`src/rtl/pipeline_pkg.sv`:
```
// Purpose: shared types and constants for the pipeline sequencing controller.
//   FWD_*    : ALU operand source selects (register file, MEM/WB, EX/MEM)
//   state_e  : hazard controller FSM encoding
//   hz_ctrl_t: bundle of pipeline gating/flush controls driven by hazard_ctrl
//   fwd_sel  : forwarding priority rule for one EX-stage source register
package pipeline_pkg;

  localparam int unsigned REG_W = 5;
  localparam int unsigned FWD_W = 2;

  localparam logic [FWD_W-1:0] FWD_REG = 2'b00;
  localparam logic [FWD_W-1:0] FWD_WB  = 2'b01;
  localparam logic [FWD_W-1:0] FWD_MEM = 2'b10;

  localparam logic [REG_W-1:0] REG_ZERO = 5'd0;

  typedef enum logic [1:0] {
    ST_RUN   = 2'd0,
    ST_STALL = 2'd1,
    ST_FLUSH = 2'd2
  } state_e;

  typedef struct packed {
    logic pc_write;
    logic ifid_write;
    logic idex_bubble;
    logic ifid_flush;
    logic idex_flush;
    logic exmem_flush;
  } hz_ctrl_t;

  // Free-running pipeline, load-use hold, and wrong-path flush control sets.
  localparam hz_ctrl_t CTRL_RUN   = '{pc_write: 1'b1, ifid_write: 1'b1, idex_bubble: 1'b0,
                                      ifid_flush: 1'b0, idex_flush: 1'b0, exmem_flush: 1'b0};
  localparam hz_ctrl_t CTRL_STALL = '{pc_write: 1'b0, ifid_write: 1'b0, idex_bubble: 1'b1,
                                      ifid_flush: 1'b0, idex_flush: 1'b0, exmem_flush: 1'b0};
  localparam hz_ctrl_t CTRL_FLUSH = '{pc_write: 1'b1, ifid_write: 1'b1, idex_bubble: 1'b0,
                                      ifid_flush: 1'b1, idex_flush: 1'b1, exmem_flush: 1'b1};

  // EX/MEM result is newer than MEM/WB, so it wins when both match; r0 never forwards.
  function automatic logic [FWD_W-1:0] fwd_sel(
    input logic [REG_W-1:0] src,
    input logic [REG_W-1:0] ex_rd,
    input logic             ex_we,
    input logic [REG_W-1:0] wb_rd,
    input logic             wb_we
  );
    if (ex_we && (ex_rd != REG_ZERO) && (ex_rd == src)) return FWD_MEM;
    if (wb_we && (wb_rd != REG_ZERO) && (wb_rd == src)) return FWD_WB;
    return FWD_REG;
  endfunction

endpackage

```
`src/rtl/forward_unit.sv`:
```
// Purpose: combinational EX-stage operand forwarding select.
//   idex_rs/idex_rt            : source registers of the instruction in EX
//   exmem_rd/exmem_regwrite    : destination/write-enable one stage ahead
//   memwb_rd/memwb_regwrite    : destination/write-enable two stages ahead
//   fwd_a/fwd_b                : ALU operand A/B source select
module forward_unit
  import pipeline_pkg::*;
(
  input  logic [REG_W-1:0] idex_rs,
  input  logic [REG_W-1:0] idex_rt,
  input  logic [REG_W-1:0] exmem_rd,
  input  logic             exmem_regwrite,
  input  logic [REG_W-1:0] memwb_rd,
  input  logic             memwb_regwrite,
  output logic [FWD_W-1:0] fwd_a,
  output logic [FWD_W-1:0] fwd_b
);

  assign fwd_a = fwd_sel(idex_rs, exmem_rd, exmem_regwrite, memwb_rd, memwb_regwrite);
  assign fwd_b = fwd_sel(idex_rt, exmem_rd, exmem_regwrite, memwb_rd, memwb_regwrite);

endmodule

```
`src/rtl/hazard_ctrl.sv`:
```
// Purpose: pipeline sequencing controller: load-use stall, taken-branch flush,
//   operand forwarding selects and saturating stall/flush event counters.
//   clk, rst_n                   : clock (rising edge), async active-low reset
//   ifid_rs/ifid_rt              : source registers of the instruction in IF/ID
//   idex_memread/idex_rs/idex_rt : load flag and registers of the instruction in ID/EX
//   exmem_rd/exmem_regwrite      : EX/MEM destination and write enable
//   memwb_rd/memwb_regwrite      : MEM/WB destination and write enable
//   mem_pcsrc                    : branch resolved taken in MEM this cycle
//   pc_write/ifid_write          : allow PC / IF/ID to update
//   idex_bubble                  : insert a nop into ID/EX
//   ifid_flush/idex_flush/exmem_flush : squash wrong-path instructions
//   fwd_a/fwd_b                  : ALU operand selects
//   stall_cnt/flush_cnt          : saturating event counters
//   state                        : FSM state for debug
// Gating/flush/forwarding outputs react to inputs in the same cycle.
module hazard_ctrl
  import pipeline_pkg::*;
#(
  parameter int unsigned LOAD_STALL   = 1,
  parameter int unsigned FLUSH_CYCLES = 1,
  parameter int unsigned CNT_W        = 16
) (
  input  logic             clk,
  input  logic             rst_n,
  input  logic [REG_W-1:0] ifid_rs,
  input  logic [REG_W-1:0] ifid_rt,
  input  logic             idex_memread,
  input  logic [REG_W-1:0] idex_rs,
  input  logic [REG_W-1:0] idex_rt,
  input  logic [REG_W-1:0] exmem_rd,
  input  logic             exmem_regwrite,
  input  logic [REG_W-1:0] memwb_rd,
  input  logic             memwb_regwrite,
  input  logic             mem_pcsrc,
  output logic             pc_write,
  output logic             ifid_write,
  output logic             idex_bubble,
  output logic             ifid_flush,
  output logic             idex_flush,
  output logic             exmem_flush,
  output logic [FWD_W-1:0] fwd_a,
  output logic [FWD_W-1:0] fwd_b,
  output logic [CNT_W-1:0] stall_cnt,
  output logic [CNT_W-1:0] flush_cnt,
  output logic [1:0]       state
);

  // Hold counter only ever stores (hold length - 1).
  localparam int unsigned MAX_HOLD = (LOAD_STALL > FLUSH_CYCLES) ? LOAD_STALL : FLUSH_CYCLES;
  localparam int unsigned CW       = (MAX_HOLD < 2) ? 1 : $clog2(MAX_HOLD);

  state_e           state_q, state_n;
  logic [CW-1:0]    cnt_q, cnt_n;
  logic [CNT_W-1:0] stall_cnt_q, flush_cnt_q;
  logic             stall_inc, flush_inc;
  logic             load_use;
  hz_ctrl_t         ctrl;
  logic [FWD_W-1:0] fwd_a_raw, fwd_b_raw;

  forward_unit u_fwd (
    .idex_rs        (idex_rs),
    .idex_rt        (idex_rt),
    .exmem_rd       (exmem_rd),
    .exmem_regwrite (exmem_regwrite),
    .memwb_rd       (memwb_rd),
    .memwb_regwrite (memwb_regwrite),
    .fwd_a          (fwd_a_raw),
    .fwd_b          (fwd_b_raw)
  );

  assign load_use = idex_memread && (idex_rt != REG_ZERO) &&
                    ((idex_rt == ifid_rs) || (idex_rt == ifid_rt));

  // Next state, hold counter and same-cycle controls; taken branch overrides everything.
  always_comb begin
    state_n   = state_q;
    cnt_n     = cnt_q;
    ctrl      = CTRL_RUN;
    stall_inc = 1'b0;
    flush_inc = 1'b0;
    if (mem_pcsrc) begin
      ctrl      = CTRL_FLUSH;
      flush_inc = 1'b1;
      if (FLUSH_CYCLES > 1) begin
        state_n = ST_FLUSH;
        cnt_n   = CW'(FLUSH_CYCLES - 1);
      end else begin
        state_n = ST_RUN;
      end
    end else begin
      case (state_q)
        ST_RUN: begin
          if (load_use) begin
            ctrl      = CTRL_STALL;
            stall_inc = 1'b1;
            if (LOAD_STALL > 1) begin
              state_n = ST_STALL;
              cnt_n   = CW'(LOAD_STALL - 1);
            end
          end
        end
        ST_STALL: begin
          ctrl      = CTRL_STALL;
          stall_inc = 1'b1;
          if (cnt_q == CW'(1)) state_n = ST_RUN;
          else                 cnt_n   = cnt_q - CW'(1);
        end
        ST_FLUSH: begin
          ctrl = CTRL_FLUSH;
          if (cnt_q == CW'(1)) state_n = ST_RUN;
          else                 cnt_n   = cnt_q - CW'(1);
        end
        default: state_n = ST_RUN;
      endcase
    end
    if (!rst_n) ctrl = CTRL_RUN;
  end

  always_ff @(posedge clk or negedge rst_n) begin
    if (!rst_n) begin
      state_q     <= ST_RUN;
      cnt_q       <= '0;
      stall_cnt_q <= '0;
      flush_cnt_q <= '0;
    end else begin
      state_q <= state_n;
      cnt_q   <= cnt_n;
      if (stall_inc && (stall_cnt_q != {CNT_W{1'b1}})) stall_cnt_q <= stall_cnt_q + CNT_W'(1);
      if (flush_inc && (flush_cnt_q != {CNT_W{1'b1}})) flush_cnt_q <= flush_cnt_q + CNT_W'(1);
    end
  end

  assign pc_write    = ctrl.pc_write;
  assign ifid_write  = ctrl.ifid_write;
  assign idex_bubble = ctrl.idex_bubble;
  assign ifid_flush  = ctrl.ifid_flush;
  assign idex_flush  = ctrl.idex_flush;
  assign exmem_flush = ctrl.exmem_flush;
  assign fwd_a       = rst_n ? fwd_a_raw : FWD_REG;
  assign fwd_b       = rst_n ? fwd_b_raw : FWD_REG;
  assign stall_cnt   = stall_cnt_q;
  assign flush_cnt   = flush_cnt_q;
  assign state       = state_q;

endmodule

```
`config.mk`:
```
export PLATFORM = asap7
export DESIGN_NAME = hazard_ctrl
export DESIGN_NICKNAME = d
export VERILOG_FILES = /design/src/rtl/pipeline_pkg.sv /design/src/rtl/forward_unit.sv /design/src/rtl/hazard_ctrl.sv
export SDC_FILE = /design/constraint.sdc
export NUM_CORES = 1
export LEC_CHECK = 0
export BUFFER_PORTS_ARGS = -buffer_cell BUFx4_ASAP7_75t_R
export CORE_MARGIN = 2.5
export CORE_UTILIZATION = 43
export CORNER = BC
export CTS_CLUSTER_DIAMETER = 15
export DETAILED_ROUTE_END_ITERATION = 7
export PLACE_DENSITY = 0.7
export SYNTH_ARGS = -nofsm -noshare
export SYNTH_HDL_FRONTEND = slang
export SYNTH_SLANG_ARGS = --single-unit
```
`constraint.sdc`:
```
# times in ps, capacitances in fF
create_clock -name clk -period 330 [get_ports clk]
set_input_delay 66 -clock clk [delete_from_list [all_inputs] [get_ports clk]]
set_output_delay 66 -clock clk [all_outputs]
set_load 0.5 [all_outputs]
```
`asap7_excerpts/config.mk`:
```
# Some lines of asap7/config.mk
# A value set with ?= is a default, which the design's own settings replace.
export DONT_USE_CELLS          = *x1p*_ASAP7* *xp*_ASAP7*
export DONT_USE_CELLS          += SDF* ICG*
export IO_PLACER_H             ?= M4
export IO_PLACER_V             ?= M5
export MIN_ROUTING_LAYER       ?= M2
export MIN_CLK_ROUTING_LAYER   ?= M4
export MAX_ROUTING_LAYER       ?= M7
```
`asap7_excerpts/tech.lef`:
```
# Some lines of asap7/lef/asap7_tech_1x_201209.lef
LAYER M1
  TYPE ROUTING ;
  DIRECTION VERTICAL ;
  PITCH 0.036 ;
  WIDTH 0.018 ;
END M1
LAYER M2
  TYPE ROUTING ;
  DIRECTION HORIZONTAL ;
  WIDTH 0.018 ;
  PITCH 0.045 0.036 ;
END M2
LAYER M3
  TYPE ROUTING ;
  DIRECTION VERTICAL ;
  PITCH 0.036 ;
  WIDTH 0.018 ;
END M3
LAYER M4
  TYPE ROUTING ;
  DIRECTION HORIZONTAL ;
  PITCH 0.048 ;
  WIDTH 0.024 ;
END M4
LAYER M5
  TYPE ROUTING ;
  DIRECTION VERTICAL ;
  PITCH 0.048 ;
  WIDTH 0.024 ;
END M5
LAYER M6
  TYPE ROUTING ;
  DIRECTION HORIZONTAL ;
  PITCH 0.064 ;
  WIDTH 0.032 ;
END M6
LAYER M7
  TYPE ROUTING ;
  DIRECTION VERTICAL ;
  PITCH 0.064 ;
  WIDTH 0.032 ;
  TYPE ROUTING ;
  DIRECTION VERTICAL ;
END M7
# Some lines of asap7/lef/asap7sc7p5t_28_R_1x_220121a.lef
SITE asap7sc7p5t
  CLASS CORE ;
  SIZE 0.054 BY 0.270 ;
END asap7sc7p5t
```
`asap7_excerpts/setRC.tcl`:
```
# Some lines of asap7/setRC.tcl
# Resistance in kohm and capacitance in fF, per um of wire. Final timing uses extracted values instead.
set_layer_rc -layer M2 -resistance 4.62311E-02 -capacitance 1.84542E-01
set_layer_rc -layer M3 -resistance 3.63251E-02 -capacitance 1.53955E-01
set_layer_rc -layer M4 -resistance 2.03083E-02 -capacitance 1.89434E-01
set_layer_rc -layer M5 -resistance 1.93005E-02 -capacitance 1.71593E-01
set_layer_rc -layer M6 -resistance 1.18619E-02 -capacitance 1.76146E-01
set_layer_rc -layer M7 -resistance 1.25311E-02 -capacitance 1.47030E-01
set_wire_rc -signal -resistance 3.23151E-02 -capacitance 1.73323E-01
set_wire_rc -clock -resistance 5.13971E-02 -capacitance 1.44549E-01
```
`asap7_excerpts/cells.lib`:
```
/* An excerpt, not the whole library; the values are those that the flow read. Cells: for some kinds
   of gate, the type with the most total area after synthesis of run 1. It also covers part of the
   worst setup path after synthesis of run 1. Some of that path's arcs have their delay table, with
   only the index points near the path's slews and loads. Where several tables fit an arc's edges,
   the slowest sets its delay; tables that set no delay on this path are left out. All files have
   the units and conditions of the first. Other cells, attributes and tables are omitted. */
/* asap7/lib/NLDM/asap7sc7p5t_INVBUF_RVT_FF_nldm_220122.lib.gz */
library (asap7sc7p5t_INVBUF_RVT_FF_nldm_211120) {
  delay_model : table_lookup;
  capacitive_load_unit (1,ff);
  leakage_power_unit : "1pW";
  time_unit : "1ps";
  voltage_unit : "1V";
  input_threshold_pct_fall : 50;
  input_threshold_pct_rise : 50;
  nom_temperature : 0;
  nom_voltage : 0.77;
  output_threshold_pct_fall : 50;
  output_threshold_pct_rise : 50;
  slew_lower_threshold_pct_fall : 10;
  slew_lower_threshold_pct_rise : 10;
  slew_upper_threshold_pct_fall : 90;
  slew_upper_threshold_pct_rise : 90;
  operating_conditions (PVT_0P77V_0C) {
    process : 1;
    temperature : 0;
    voltage : 0.77;
  }
  lu_table_template (delay_template_7x7_x1) {
    variable_1 : input_net_transition;
    variable_2 : total_output_net_capacitance;
  }
  cell (BUFx2_ASAP7_75t_R) {
    area : 0.0729;
    pin (Y) {
      direction : output;
      function : "A";
      timing () {
        related_pin : "A";
        timing_sense : positive_unate;
        timing_type : combinational;
        cell_fall (delay_template_7x7_x1) {
          index_1 ("5, 10");
          index_2 ("1.44, 2.88");
          values ( \
            "13.3951, 15.6055", \
            "15.033, 17.2451" \
          );
        }
      }
    }
    pin (A) {
      direction : input;
      capacitance : 0.577042;
    }
  }
  cell (INVx1_ASAP7_75t_R) {
    area : 0.04374;
    leakage_power () {
      value : 32.6162;
    }
    pin (Y) {
      direction : output;
      function : "!A";
      timing () {
        related_pin : "A";
        timing_sense : negative_unate;
        timing_type : combinational;
        cell_fall (delay_template_7x7_x1) {
          index_1 ("10, 20");
          index_2 ("0.72, 1.44, 2.88");
          values ( \
            "5.91043, 7.93671, 11.3697", \
            "7.4414, 10.1602, 14.3589" \
          );
        }
      }
    }
    pin (A) {
      direction : input;
      capacitance : 0.683716;
    }
  }
}
/* asap7/lib/NLDM/asap7sc7p5t_SIMPLE_RVT_FF_nldm_211120.lib.gz */
library (asap7sc7p5t_SIMPLE_RVT_FF_nldm_250407) {
  lu_table_template (delay_template_7x7) {
    variable_1 : input_net_transition;
    variable_2 : total_output_net_capacitance;
  }
  cell (AND3x1_ASAP7_75t_R) {
    area : 0.08748;
    cell_leakage_power : 64.4823;
    leakage_power () {
      value : 64.4823;
    }
    pin (Y) {
      direction : output;
      function : "(A * B * C)";
      timing () {
        related_pin : "B";
        timing_sense : positive_unate;
        timing_type : combinational;
        cell_rise (delay_template_7x7) {
          index_1 ("20, 40");
          index_2 ("0.72, 1.44, 2.88");
          values ( \
            "19.5793, 22.1907, 26.653", \
            "22.2795, 24.9614, 29.5257" \
          );
        }
      }
    }
    pin (A) {
      direction : input;
      capacitance : 0.653322;
    }
    pin (B) {
      direction : input;
      capacitance : 0.612447;
    }
    pin (C) {
      direction : input;
      capacitance : 0.645417;
    }
  }
  cell (NAND2x1_ASAP7_75t_R) {
    area : 0.08748;
    pin (Y) {
      direction : output;
      function : "(!A) + (!B)";
      timing () {
        related_pin : "A";
        timing_sense : negative_unate;
        timing_type : combinational;
        cell_rise (delay_template_7x7) {
          index_1 ("5, 10, 20");
          index_2 ("1.44, 2.88, 5.76");
          values ( \
            "9.7572, 13.6493, 21.2951", \
            "11.4082, 15.3268, 23.0008", \
            "14.6909, 18.764, 26.4519" \
          );
        }
      }
    }
    pin (A) {
      direction : input;
      capacitance : 1.07898;
    }
    pin (B) {
      direction : input;
      capacitance : 1.08055;
    }
  }
  cell (OR5x1_ASAP7_75t_R) {
    area : 0.11664;
    pin (Y) {
      direction : output;
      function : "(A) + (B) + (C) + (D) + (E)";
      timing () {
        related_pin : "E";
        timing_sense : positive_unate;
        timing_type : combinational;
        cell_fall (delay_template_7x7) {
          index_1 ("5, 10");
          index_2 ("0.72, 1.44");
          values ( \
            "31.5083, 34.6834", \
            "32.3439, 35.5111" \
          );
        }
      }
    }
    pin (A) {
      direction : input;
      capacitance : 0.56734;
    }
    pin (B) {
      direction : input;
      capacitance : 0.522478;
    }
    pin (C) {
      direction : input;
      capacitance : 0.520474;
    }
    pin (D) {
      direction : input;
      capacitance : 0.52088;
    }
    pin (E) {
      direction : input;
      capacitance : 0.561649;
    }
  }
  cell (XNOR2x2_ASAP7_75t_R) {
    area : 0.16038;
    cell_leakage_power : 154.365;
    leakage_power () {
      value : 154.365;
    }
    pin (Y) {
      direction : output;
      function : "(A * B) + (!A * !B)";
    }
    pin (A) {
      direction : input;
      capacitance : 1.08224;
    }
    pin (B) {
      direction : input;
      capacitance : 1.01434;
    }
  }
  cell (XOR2x2_ASAP7_75t_R) {
    area : 0.16038;
    pin (Y) {
      direction : output;
      function : "(A * !B) + (!A * B)";
      timing () {
        related_pin : "B";
        timing_sense : negative_unate;
        timing_type : combinational;
        when : "A";
        cell_fall (delay_template_7x7) {
          index_1 ("5, 10, 20");
          index_2 ("1.44, 2.88");
          values ( \
            "19.3111, 21.4655", \
            "20.2357, 22.3915", \
            "21.753, 23.9146" \
          );
        }
      }
    }
    pin (A) {
      direction : input;
      capacitance : 0.995826;
    }
    pin (B) {
      direction : input;
      capacitance : 1.08174;
    }
  }
}
/* asap7/lib/NLDM/asap7sc7p5t_SEQ_RVT_FF_nldm_220123.lib */
library (asap7sc7p5t_SEQ_RVT_FF_nldm_220123) {
  cell (DFFASRHQNx1_ASAP7_75t_R) {
    area : 0.37908;
    leakage_power () {
      value : 190.671;
    }
    pin (QN) {
      direction : output;
      function : "IQN";
    }
    pin (CLK) {
      direction : input;
      capacitance : 0.503152;
    }
    pin (D) {
      direction : input;
      capacitance : 0.623429;
    }
    pin (RESETN) {
      direction : input;
      capacitance : 0.802909;
    }
    pin (SETN) {
      direction : input;
      capacitance : 1.16446;
    }
    ff (IQN,IQNN) {
      clear : "!SETN";
      clocked_on : "CLK";
      next_state : "!D";
      preset : "!RESETN";
    }
  }
}
```
== Use of the excerpt's cells after synthesis of run 1 ==
{| class="wikitable"
|+ Cells by type
! library cell !! number !! total area (um2)
|-
| DFFASRHQNx1 || 32 || 12.131
|-
| XNOR2x2 || 41 || 6.576
|-
| XOR2x2 || 10 || 1.604
|-
| INVx1 || 36 || 1.575
|-
| AND3x1 || 14 || 1.225
|-
| OR5x1 || 8 || 0.933
|-
| BUFx2 || 8 || 0.583
|-
| NAND2x1 || 5 || 0.437
|-
| types not in the excerpt (14) || 66 || 6.634
|-
| all cells || 220 || 31.697
|}

== Worst setup path after synthesis of run 1, arc by arc ==
No wires, ideal clock.

* Kind: input -> output
* Input arrival: 66.0 ps

{| class="wikitable"
|+ Arc by arc
! library cell !! arc !! transitions !! input slew (ps) !! fanout !! output load (fF) !! cell delay (ps) !! arrival at the output (ps)
|-
| XOR2x2 || B -> Y || rise -> fall || 0.0 || 1 || 0.56 || 17.1 || 83.1
|-
| OR5x1 || E -> Y || fall -> fall || 6.4 || 1 || 1.05 || 33.2 || 116.2
|-
| NAND2x1 || A -> Y || fall -> rise || 13.1 || 8 || 5.00 || 22.0 || 138.3
|-
| BUFx2 || A -> Y || rise -> rise || 35.2 || 10 || 7.40 || 28.6 || 166.9
|-
| AND3x1 || B -> Y || rise -> rise || 25.3 || 2 || 1.18 || 22.0 || 188.9
|-
| INVx1 || A -> Y || rise -> fall || 12.1 || 2 || 1.08 || 7.3 || 196.2
|-
| BUFx2 || A -> Y || fall -> fall || 8.5 || 1 || 0.50 || 13.1 || 209.3
|}

* Arrival time: 209.3 ps
* Data required time: 264.0 ps
* Setup slack: 54.7 ps

==> flow_summary_export.csv, run 1 <==
group,metric,value,unit
floorplan,pin_count,80,
final_layout,regArea,12.1,sq um
routing,dr.pass1.iters,4,
setup_path,r2r_start,"flush_cnt[1]",
final_layout,fin_util,60.3,%
final_layout,fin_nets,366,
setup_path,crit_chain,"BUFx4, XOR2x2, OR5x1, NAND2x1, AND3x1, INVx1, BUFx4",
yosys,synth_largest_area_cell,"DFFASRHQNx1",
clock_network,cts.path.max_buffers,2,
routing,wl_per_cell,1.84,microns
yosys,ys_types,22,
final_layout,diodes,0,
global_routing,grt_max_degree,22,
timing,fin_hold_ws,32.4,ps
clock_network,clkLatencyLatePin,37,ps
clock_network,ctsResizeCount,0,
pwr,power.density,18200,mW/mm^2
floorplan,dieArea,185,sq um
yosys,synth.area.top_cells,"DFFASRHQNx1 38%, XNOR2x2 21%, XOR2x2 5.1%",
yosys,synthCells,220,
floorplan,core.rowCount,31,
yosys,synth_ff_type,"DFFASRHQNx1",
final_layout,fin_area,43.1,sq um
timing,slew_headroom,81.6,%
clock_network,cts_root_buf,"BUFx2",
status,status,"complete, no violations",
global_routing,grt_pass1_vias,2213,
setup_path,cp_slowest_stage_delay,34,ps
setup_path,critPathArrivalTime,201,ps
timing,drv_slew,0,
timing,finalSetupTns,0,ps
routing,drc,0,
clock_network,cts_tree,"done",
setup_path,cp-end-kind,"primary output",
global_routing,overflow,0,
setup_path,cp_max_fo,5,
final_layout,fillerInstances,414,
yosys,synth.top_cell.area_share,38.3,%
timing,setup_viol,0,
setup_path,worstSetupPathType,"in2out",
global_routing,grtUsageTotal,4.81,%
timing,finalHoldViolCount,0,
setup_path,reg2reg_slack,88,ps
global_routing,grt_pass1_wl,1.13,mm
setup_path,worstSetupStartpointType,"primary input",
routing,ant_nets,0,
setup_path,worst_r2r_path_depth,5,
timing,fin_crit_sh,81.0,%
floorplan,die_h,13.6,microns
clock_network,clkSlewWorstSetupHoldPaths,20,ps
timing,rsz0062_at_grt,"false",
job,cap_violations,0,
setup_path,cpMostUsedCell,"BUFx4",
clock_network,numCtsBuffers,5,
routing,drt-initial-drc-count,47,
final_layout,multi_input_area,17.3,sq um
pwr,ir_worst_vdd,3.12,mV
placement,place_congestion,0.543,
setup_path,crit_required,264,ps
hold_path,hp-class,"in2async",
timing,worst_pin_slew,58.8,ps
pwr,total_power,0.786,mW
setup_path,crit_family,"simple AND/OR/NAND/NOR gates",
timing,fmax,3740,MHz
floorplan,start_util,44.4,%
clock_network,cts.sinks,32,
yosys,synth_seq_cells,32,
timing,fin_crit,267,ps
setup_path,reg2reg_to,"flush_cnt[15]",
pwr,leakage,27.6,nW
final_layout,syn_to_final_growth,35.9,%
routing,vias_per_cell,5.77,
floorplan,core,71.4,sq um
clock_network,ctsHoldBuffers,0,
setup_path,crit_path_top_delay_cell,"OR5x1",
placement,hpwl,635,microns
yosys,syn_area_per_cell,0.144,sq um
final_layout,drive_gt1_share,45.5,%
placement,place_area,42.4,sq um
placement,port_buffers,77,
yosys,synth_warnings,1,
floorplan,die_w,13.6,microns
setup_path,critPathBufInv,3,
routing,dr_total_vias,2260,
yosys,syn_area,31.7,sq um
yosys,synthArstFlopShare,100,%
routing,routed_wl,721,microns
clock_network,htreeDepth,2,
yosys,yosysSeqAreaShare,38.3,%
clock_network,postCtsSetupBuffers,0,
timing,final.setup_skew,2.97,ps
==> layout by cell type, fill, tap and decap left out, drive strengths merged <==
master | synthesis | routed
AO31 | 1 | 1
XOR2 | 10 | 10
AND3 | 14 | 14
AND5 | 2 | 2
XNOR2 | 43 | 43
OR2 | 2 | 2
BUF | 8 | 86
TIELO | 1 | 2
OA21 | 4 | 4
INV | 36 | 36
DFFASRHQN | 32 | 32
NOR2 | 11 | 11
AOI21 | 2 | 2
TIEHI | 1 | 32
OAI21 | 5 | 5
OR4 | 11 | 11
NAND2 | 5 | 5
AND2 | 6 | 6
OR3 | 8 | 8
AND4 | 10 | 10
OR5 | 8 | 8
==> where the power goes <==
part           switching, mW  leakage, nW  internal, mW  total [mW]
Combinational          0.135         23.1         0.251       0.387
Sequential            0.0754         3.95         0.229       0.304
Clock                 0.0470        0.522        0.0475      0.0945
==> state kept, by name, summed over array words and instances (netlist names) <==
| name | flops |
|---|---|
| stall_cnt | 16 |
| flush_cnt | 16 |
==> synthesized netlist by cell type, types with 6 or more instances <==
cell type / number
AND4x1: 10
XOR2x2: 10
OR3x1: 8
NOR2x1: 11
AND3x1: 14
BUFx2: 8
XNOR2x2: 41
OR4x1: 11
AND2x2: 6
INVx1: 36
DFFASRHQNx1: 32
OR5x1: 8
==> per-stage QoR <==
stage / worst slack, ps / std cells
3_3_place_gp: 63.1 / 385
3_5_place_dp: 62.4 / 385
2_1_floorplan: 54.7 / 252
5_1_grt: 58.2 / 392
6_report: 62.7 / 392
4_1_cts: 62.4 / 392
==> layer usage <==
metal | up-vias | wire length, microns | track usage, %
M7 | - | 0 | 0
M6 | 0 | 0 | 0
M5 | 0 | 37 | 1.66
M4 | 34 | 155 | 5.42
M3 | 143 | 297 | 8.52
M2 | 1180 | 231 | 8.38
M1 | 903 | - | -
==> cell type report <==
class	count	share of cell area, %
clock buffers	7	1.66
inverters	36	3.66
multi-input cells	142	40.2
flip-flops and latches	32	28.2
well taps	62	4.20
tie cells	34	3.45
repair buffers	79	18.7
==> cell families after synthesis <==
| group | count (synthesis) | synth area share, % |
|---|---|---|
| simple gates | 77 | 23.1 |
| xor+xnor | 53 | 26.9 |
| buf+inv | 44 | 6.81 |
| flops | 32 | 38.3 |
| compound gates | 12 | 4.60 |
| other cells | 2 | 0.276 |
==> how the worst max path moves through the flow <==
stage               end  cells past startpoint        from  slack (ps)
6_report       pc_write                      7  idex_rt[0]          63
5_1_grt        pc_write                      7  idex_rt[0]          58
4_1_cts        pc_write                      7  idex_rt[0]          62
3_5_place_dp   pc_write                      7  idex_rt[0]          62
3_3_place_gp   pc_write                      7  idex_rt[0]          63
2_1_floorplan  pc_write                      7  ifid_rt[0]          55
(Power assumes the default switching activity.)
==> inputs of run 2 (changes only) <==
==> constraint.sdc (replaced) <==
# times in ps, capacitances in fF
create_clock -name clk -period 280 [get_ports clk]
set_input_delay 56 -clock clk [delete_from_list [all_inputs] [get_ports clk]]
set_output_delay 56 -clock clk [all_outputs]
set_load 0.5 [all_outputs]
==> run 2 against run 1 <==
Clock skew rose by 0.37 ps. Clock power rose by 57%. Worst setup slack got worse by 30 ps. Core utilization rose by 0.49 points. Sequential power rose by 18%. Worst hold slack got worse by 13 ps. Sequential share of layout area fell by 0.23 points. Global-route usage barely moved. Die area did not move. Sequential cell count did not move. Routed wire length rose by 1.1%. Highest routed layer unchanged.
==> flow_summary_export.csv, run 2 (same netlist as run 1, synthesis figures left out) <==
group,metric,value,unit
pwr,power.share.clock,15.4,%
timing,fin_crit,247,ps
final_layout,syn_to_final_growth,37.0,%
final_layout,fillerInstances,410,
routing,drc,0,
global_routing,grtUsageTotal,4.84,%
routing,routed_wl,729,microns
clock_network,clkLatencyLatePin,38,ps
setup_path,worstSetupStartpointType,"primary input",
routing,vias_per_cell,5.77,
clock_network,postCtsSetupBuffers,0,
global_routing,grt_pass1_vias,2163,
routing,drt-initial-drc-count,84,
clock_network,numCtsBuffers,5,
pwr,power.density,22200,mW/mm^2
hold_path,hp-class,"in2async",
final_layout,final_cell_mix,"77 x BUFx4, 41 x XNOR2x2, 36 x INVx1, 32 x DFFASRHQNx1, 32 x TIEHIx1",
timing,setup_viol,0,
global_routing,use_m2,8.93,%
status,status,"complete, no violations",
final_layout,diodes,0,
floorplan,die_w,13.6,microns
pwr,p_int,0.654,mW
timing,fmax,4050,MHz
final_layout,drive_gt1_share,45.6,%
pwr,power.share.sequential,37.3,%
final_layout,layout_commonest_cell,"BUFx4",
clock_network,clkSlewWorstSetupHoldPaths,22,ps
routing,dr_total_vias,2269,
global_routing,grt_use_m4,5.14,%
final_layout,multi_input_area,17.3,sq um
global_routing,top_usage_layer,"M2",
timing,drv_slew,0,
final_layout,fin_nets,366,
routing,dr_wl_m4,146,microns
timing,worst_pin_slew,56.5,ps
routing,wl_per_cell,1.85,microns
setup_path,critPathArrivalTime,191,ps
clock_network,ctsHoldBuffers,0,
routing,dr.pass1.iters,4,
setup_path,reg2reg_slack,38,ps
floorplan,core.rowCount,31,
placement,port_buffers,77,
global_routing,grt_pass1_wl,1.14,mm
floorplan,die_h,13.6,microns
clock_network,cts.path.max_buffers,2,
floorplan,pin_count,80,
floorplan,core,71.4,sq um
pwr,p_sw,0.308,mW
setup_path,worstSetupPathType,"in2out",
pwr,swShare,32.0,%
timing,finalHoldViolCount,0,
timing,rsz0062_at_grt,"false",
clock_network,cts_tree,"done",
timing,slew_headroom,82.3,%
routing,m2Wirelength,245,microns
routing,dr_wl_m3,300,microns
placement,hpwl,636,microns
timing,final.setup_skew,3.34,ps
clock_network,htreeDepth,2,
global_routing,overflow,0,
global_routing,grt_max_degree,20,
setup_path,cp-end-kind,"primary output",
placement,place_congestion,0.539,
routing,ant_nets,0,
floorplan,dieArea,185,sq um
clock_network,cts_root_buf,"BUFx2",
pwr,ir_worst_vdd,4.11,mV
setup_path,cp_max_fo,5,
pwr,total_power,0.962,mW
pwr,power.share.combinational,47.4,%
final_layout,regArea,12.1,sq um
pwr,leakage,28.0,nW
floorplan,start_util,44.4,%
timing,finalSetupTns,0,ps
job,cap_violations,0,
global_routing,grtUsagem3,8.36,%
setup_path,crit_required,224,ps
clock_network,ctsResizeCount,0,
clock_network,cts.sinks,32,
timing,fin_crit_sh,88.2,%
run 2: cell types whose count changed in the layout (fill, tap and decap cells not counted), sizes merged:
cell / previous run / this run
BUF: 86 / 87
run 2: cell type report:
type	instances	share of cell area (%)
Tie cell	34	3.43
Clock buffer	8	2.32
Inverter	36	3.63
Multi-Input combinational cell	142	39.9
Tap cell	62	4.16
Sequential cell	32	27.9
Timing Repair Buffer	79	18.6
run 2: final timing paths:
path | start | endpoint | cells after the start
setup reg to reg | flush_cnt[1] | flush_cnt[15] | 5
setup / recovery | idex_rt[2] | pc_write | 7
min in group clk | flush_cnt[15] | flush_cnt[15] | 1
hold reg to reg | flush_cnt[15] | flush_cnt[15] | 1
hold / removal | rst_n | stall_cnt[7] | 1
max in group asynchronous | rst_n | flush_cnt[3] | 2
run 2: worst max-delay path, stage by stage:
cell and delay (ps):
BUFx4 19, XOR2x2 20, OR5x1 33, NAND2x1 13, AND3x1 22, INVx1 8
BUFx4 19
run 2: metrics by stage:
stage	hold WS [ps]	worst slack, ps	area, sq um	util, %	cells
floorplan	37.8	24.7	33.1	-	252
global placement	39.8	33.2	42.4	59.4	385
detailed placement	40.0	32.3	42.4	59.4	385
CTS	19.9	32.1	43.4	60.8	393
global route	18.9	28.3	43.4	60.8	393
finish	19.6	33.2	43.4	60.8	393
run 2: power by group through the flow:
| stage | combinational (mW) | sequential, mW | clock (mW) |
|---|---|---|---|
| floorplan | 0.299 | 0.347 | 0 |
| global placement | 0.461 | 0.363 | 0 |
| detailed placement | 0.462 | 0.365 | 0 |
| CTS | 0.464 | 0.359 | 0.150 |
| global route | 0.482 | 0.366 | 0.156 |
| finish | 0.456 | 0.358 | 0.148 |
run 2: routing by layer:
metal / share of wire [%] / vias up
M7: 0 / -
M6: 0 / 0
M5: 5.1 / 0
M4: 20 / 37
M3: 41 / 142
M2: 34 / 1186
M1: - / 904
==> inputs of run 3 (changes only) <==
==> constraint.sdc (replaced) <==
# times in ps, capacitances in fF
create_clock -name clk -period 280 [get_ports clk]
set_input_delay 14 -clock clk [delete_from_list [all_inputs] [get_ports clk]]
set_output_delay 14 -clock clk [all_outputs]
set_load 0.5 [all_outputs]
==> run 3 against run 2 <==
Final area decreased by 0.60%. Highest routed layer unchanged. Maximum frequency increased by 2.1%. Largest cell class unchanged. Sequential cell count unchanged. Clock-buffer cell count unchanged. Power decreased by 4.0%. Routed wire length increased by 3.6%. Global-route usage increased by 0.22 points. Critical endpoint is now flush_cnt[15].
==> flow_summary_export.csv, run 3 (same netlist as run 1, synthesis figures left out) <==
group,metric,value,unit
routing,dr_total_vias,2341,
setup_path,critPathArrivalTime,265,ps
routing,drt-initial-drc-count,42,
final_layout,instances_no_fill,395,
floorplan,dieArea,185,sq um
final_layout,diodes,0,
placement,place_congestion,0.537,
global_routing,grt_pass1_vias,2258,
final_layout,syn_to_final_growth,36.2,%
routing,ant_nets,0,
floorplan,core.rowCount,31,
placement,hpwl,637,microns
routing,drc,0,
timing,fin_crit,242,ps
clock_network,cts_tree,"done",
placement,port_buffers,77,
routing,dr.pass1.iters,3,
pwr,power.density,21400,mW/mm^2
final_layout,drive_gt1_share,45.9,%
timing,final.setup_skew,3.40,ps
clock_network,cts.path.max_buffers,2,
floorplan,pin_count,80,
clock_network,postCtsSetupBuffers,0,
final_layout,fin_util,60.4,%
routing,wl_per_cell,1.91,microns
routing,vias_per_cell,5.93,
setup_path,cp-end-kind,"flip-flop",
setup_path,crit_required,303,ps
status,status,"complete, no violations",
timing,worst_pin_slew,93.0,ps
final_layout,layout_commonest_cell,"BUFx4",
job,cap_violations,0,
clock_network,clkSlewWorstSetupHoldPaths,22,ps
timing,drv_slew,0,
global_routing,grt_max_degree,23,
setup_path,worstSetupPathType,"reg2reg",
floorplan,die_h,13.6,microns
hold_path,hp-class,"in2async",
timing,rsz0062_at_grt,"false",
clock_network,clkLatencyLatePin,37,ps
placement,place_area,42.2,sq um
placement,dp.cells,383,
timing,fin_crit_sh,86.4,%
final_layout,fin_area,43.2,sq um
clock_network,cts.sinks,32,
timing,finalHoldViolCount,0,
floorplan,start_util,44.4,%
clock_network,numCtsBuffers,5,
clock_network,cts_root_buf,"BUFx2",
timing,slew_headroom,70.9,%
floorplan,die_w,13.6,microns
final_layout,multi_input_area,17.3,sq um
global_routing,grtUsageTotal,5.06,%
clock_network,htreeDepth,2,
global_routing,grt_pass1_wl,1.18,mm
pwr,ir_worst_vdd,3.54,mV
final_layout,final_cell_mix,"77 x BUFx4, 41 x XNOR2x2, 36 x INVx1, 32 x DFFASRHQNx1, 32 x TIEHIx1",
timing,setup_viol,0,
pwr,leakage,27.5,nW
routing,routed_wl,755,microns
final_layout,fin_nets,368,
final_layout,fillerInstances,389,
timing,finalSetupTns,0,ps
floorplan,core,71.4,sq um
timing,fmax,4130,MHz
final_layout,regArea,12.1,sq um
setup_path,cp_max_fo,5,
global_routing,overflow,0,
setup_path,worstSetupStartpointType,"flip-flop",
[run 3: cell count changes in the layout (fill, tap and decap cells not counted)]
| cell | delta |
|---|---|
| BUFx2 | +6 |
| BUFx6f | -1 |
| BUFx12 | -2 |
| BUFx3 | -1 |
[run 3: layout make-up]
class	instances	share of cell area (%)
Clock buffer	8	1.59
Inverter	36	3.65
Multi-Input combinational cell	142	40.1
Sequential cell	32	28.1
Tap cell	62	4.19
Tie cell	34	3.45
Timing Repair Buffer	81	18.9
[run 3: path summary, 6_finish.rpt]
path,start,end,slack (ps),cells past startpoint
min,rst_n,stall_cnt[15],13,4
min in group clk,mem_pcsrc,flush_cnt[8],13,4
min reg2reg,flush_cnt[15],flush_cnt[15],42,1
max,flush_cnt[1],flush_cnt[15],38,5
max in group asynchronous,rst_n,flush_cnt[15],213,5
max reg2reg,flush_cnt[1],flush_cnt[15],38,5
[run 3: repair_timing]
| action | 4_1_cts | 5_1_grt |
|---|---|---|
| resized for setup | 0 | 0 |
| hold endpoints to repair | 32 | 0 |
| hold buffers | 4 | 0 |
[run 3: stage by stage]
stage | power (mW) | hold slack, ps | worst slack (ps)
2_1_floorplan | 0.646 | -2.90 | 51.7
3_3_place_gp | 0.825 | 27.4 | 45.3
3_5_place_dp | 0.828 | 26.7 | 41.3
4_1_cts | 0.932 | 10.9 | 37.4
5_1_grt | 0.962 | 10.9 | 33.2
6_report | 0.924 | 12.8 | 38.1
[run 3: routing by layer]
metal	GRT usage [%]	share of wire (%)	wire length, microns
M6	0	0	0
M7	0	0	0
M2	9.28	33	249
M3	8.97	42	319
M5	1.89	5.4	41
M4	5.01	19	144
[run 3: power by group]
group	switching [mW]	internal, mW
clock	0.0565	0.0490
combinational	0.163	0.297
sequential	0.0884	0.270
total	0.308	0.615
[run 3: critical path, cell delays in order, from the launching register on]
cell	delay [ps]
DFFASRHQNx1	55
OR4x1	41
OR5x1	46
OR5x1	45
OR4x1	31
NAND2x1	9
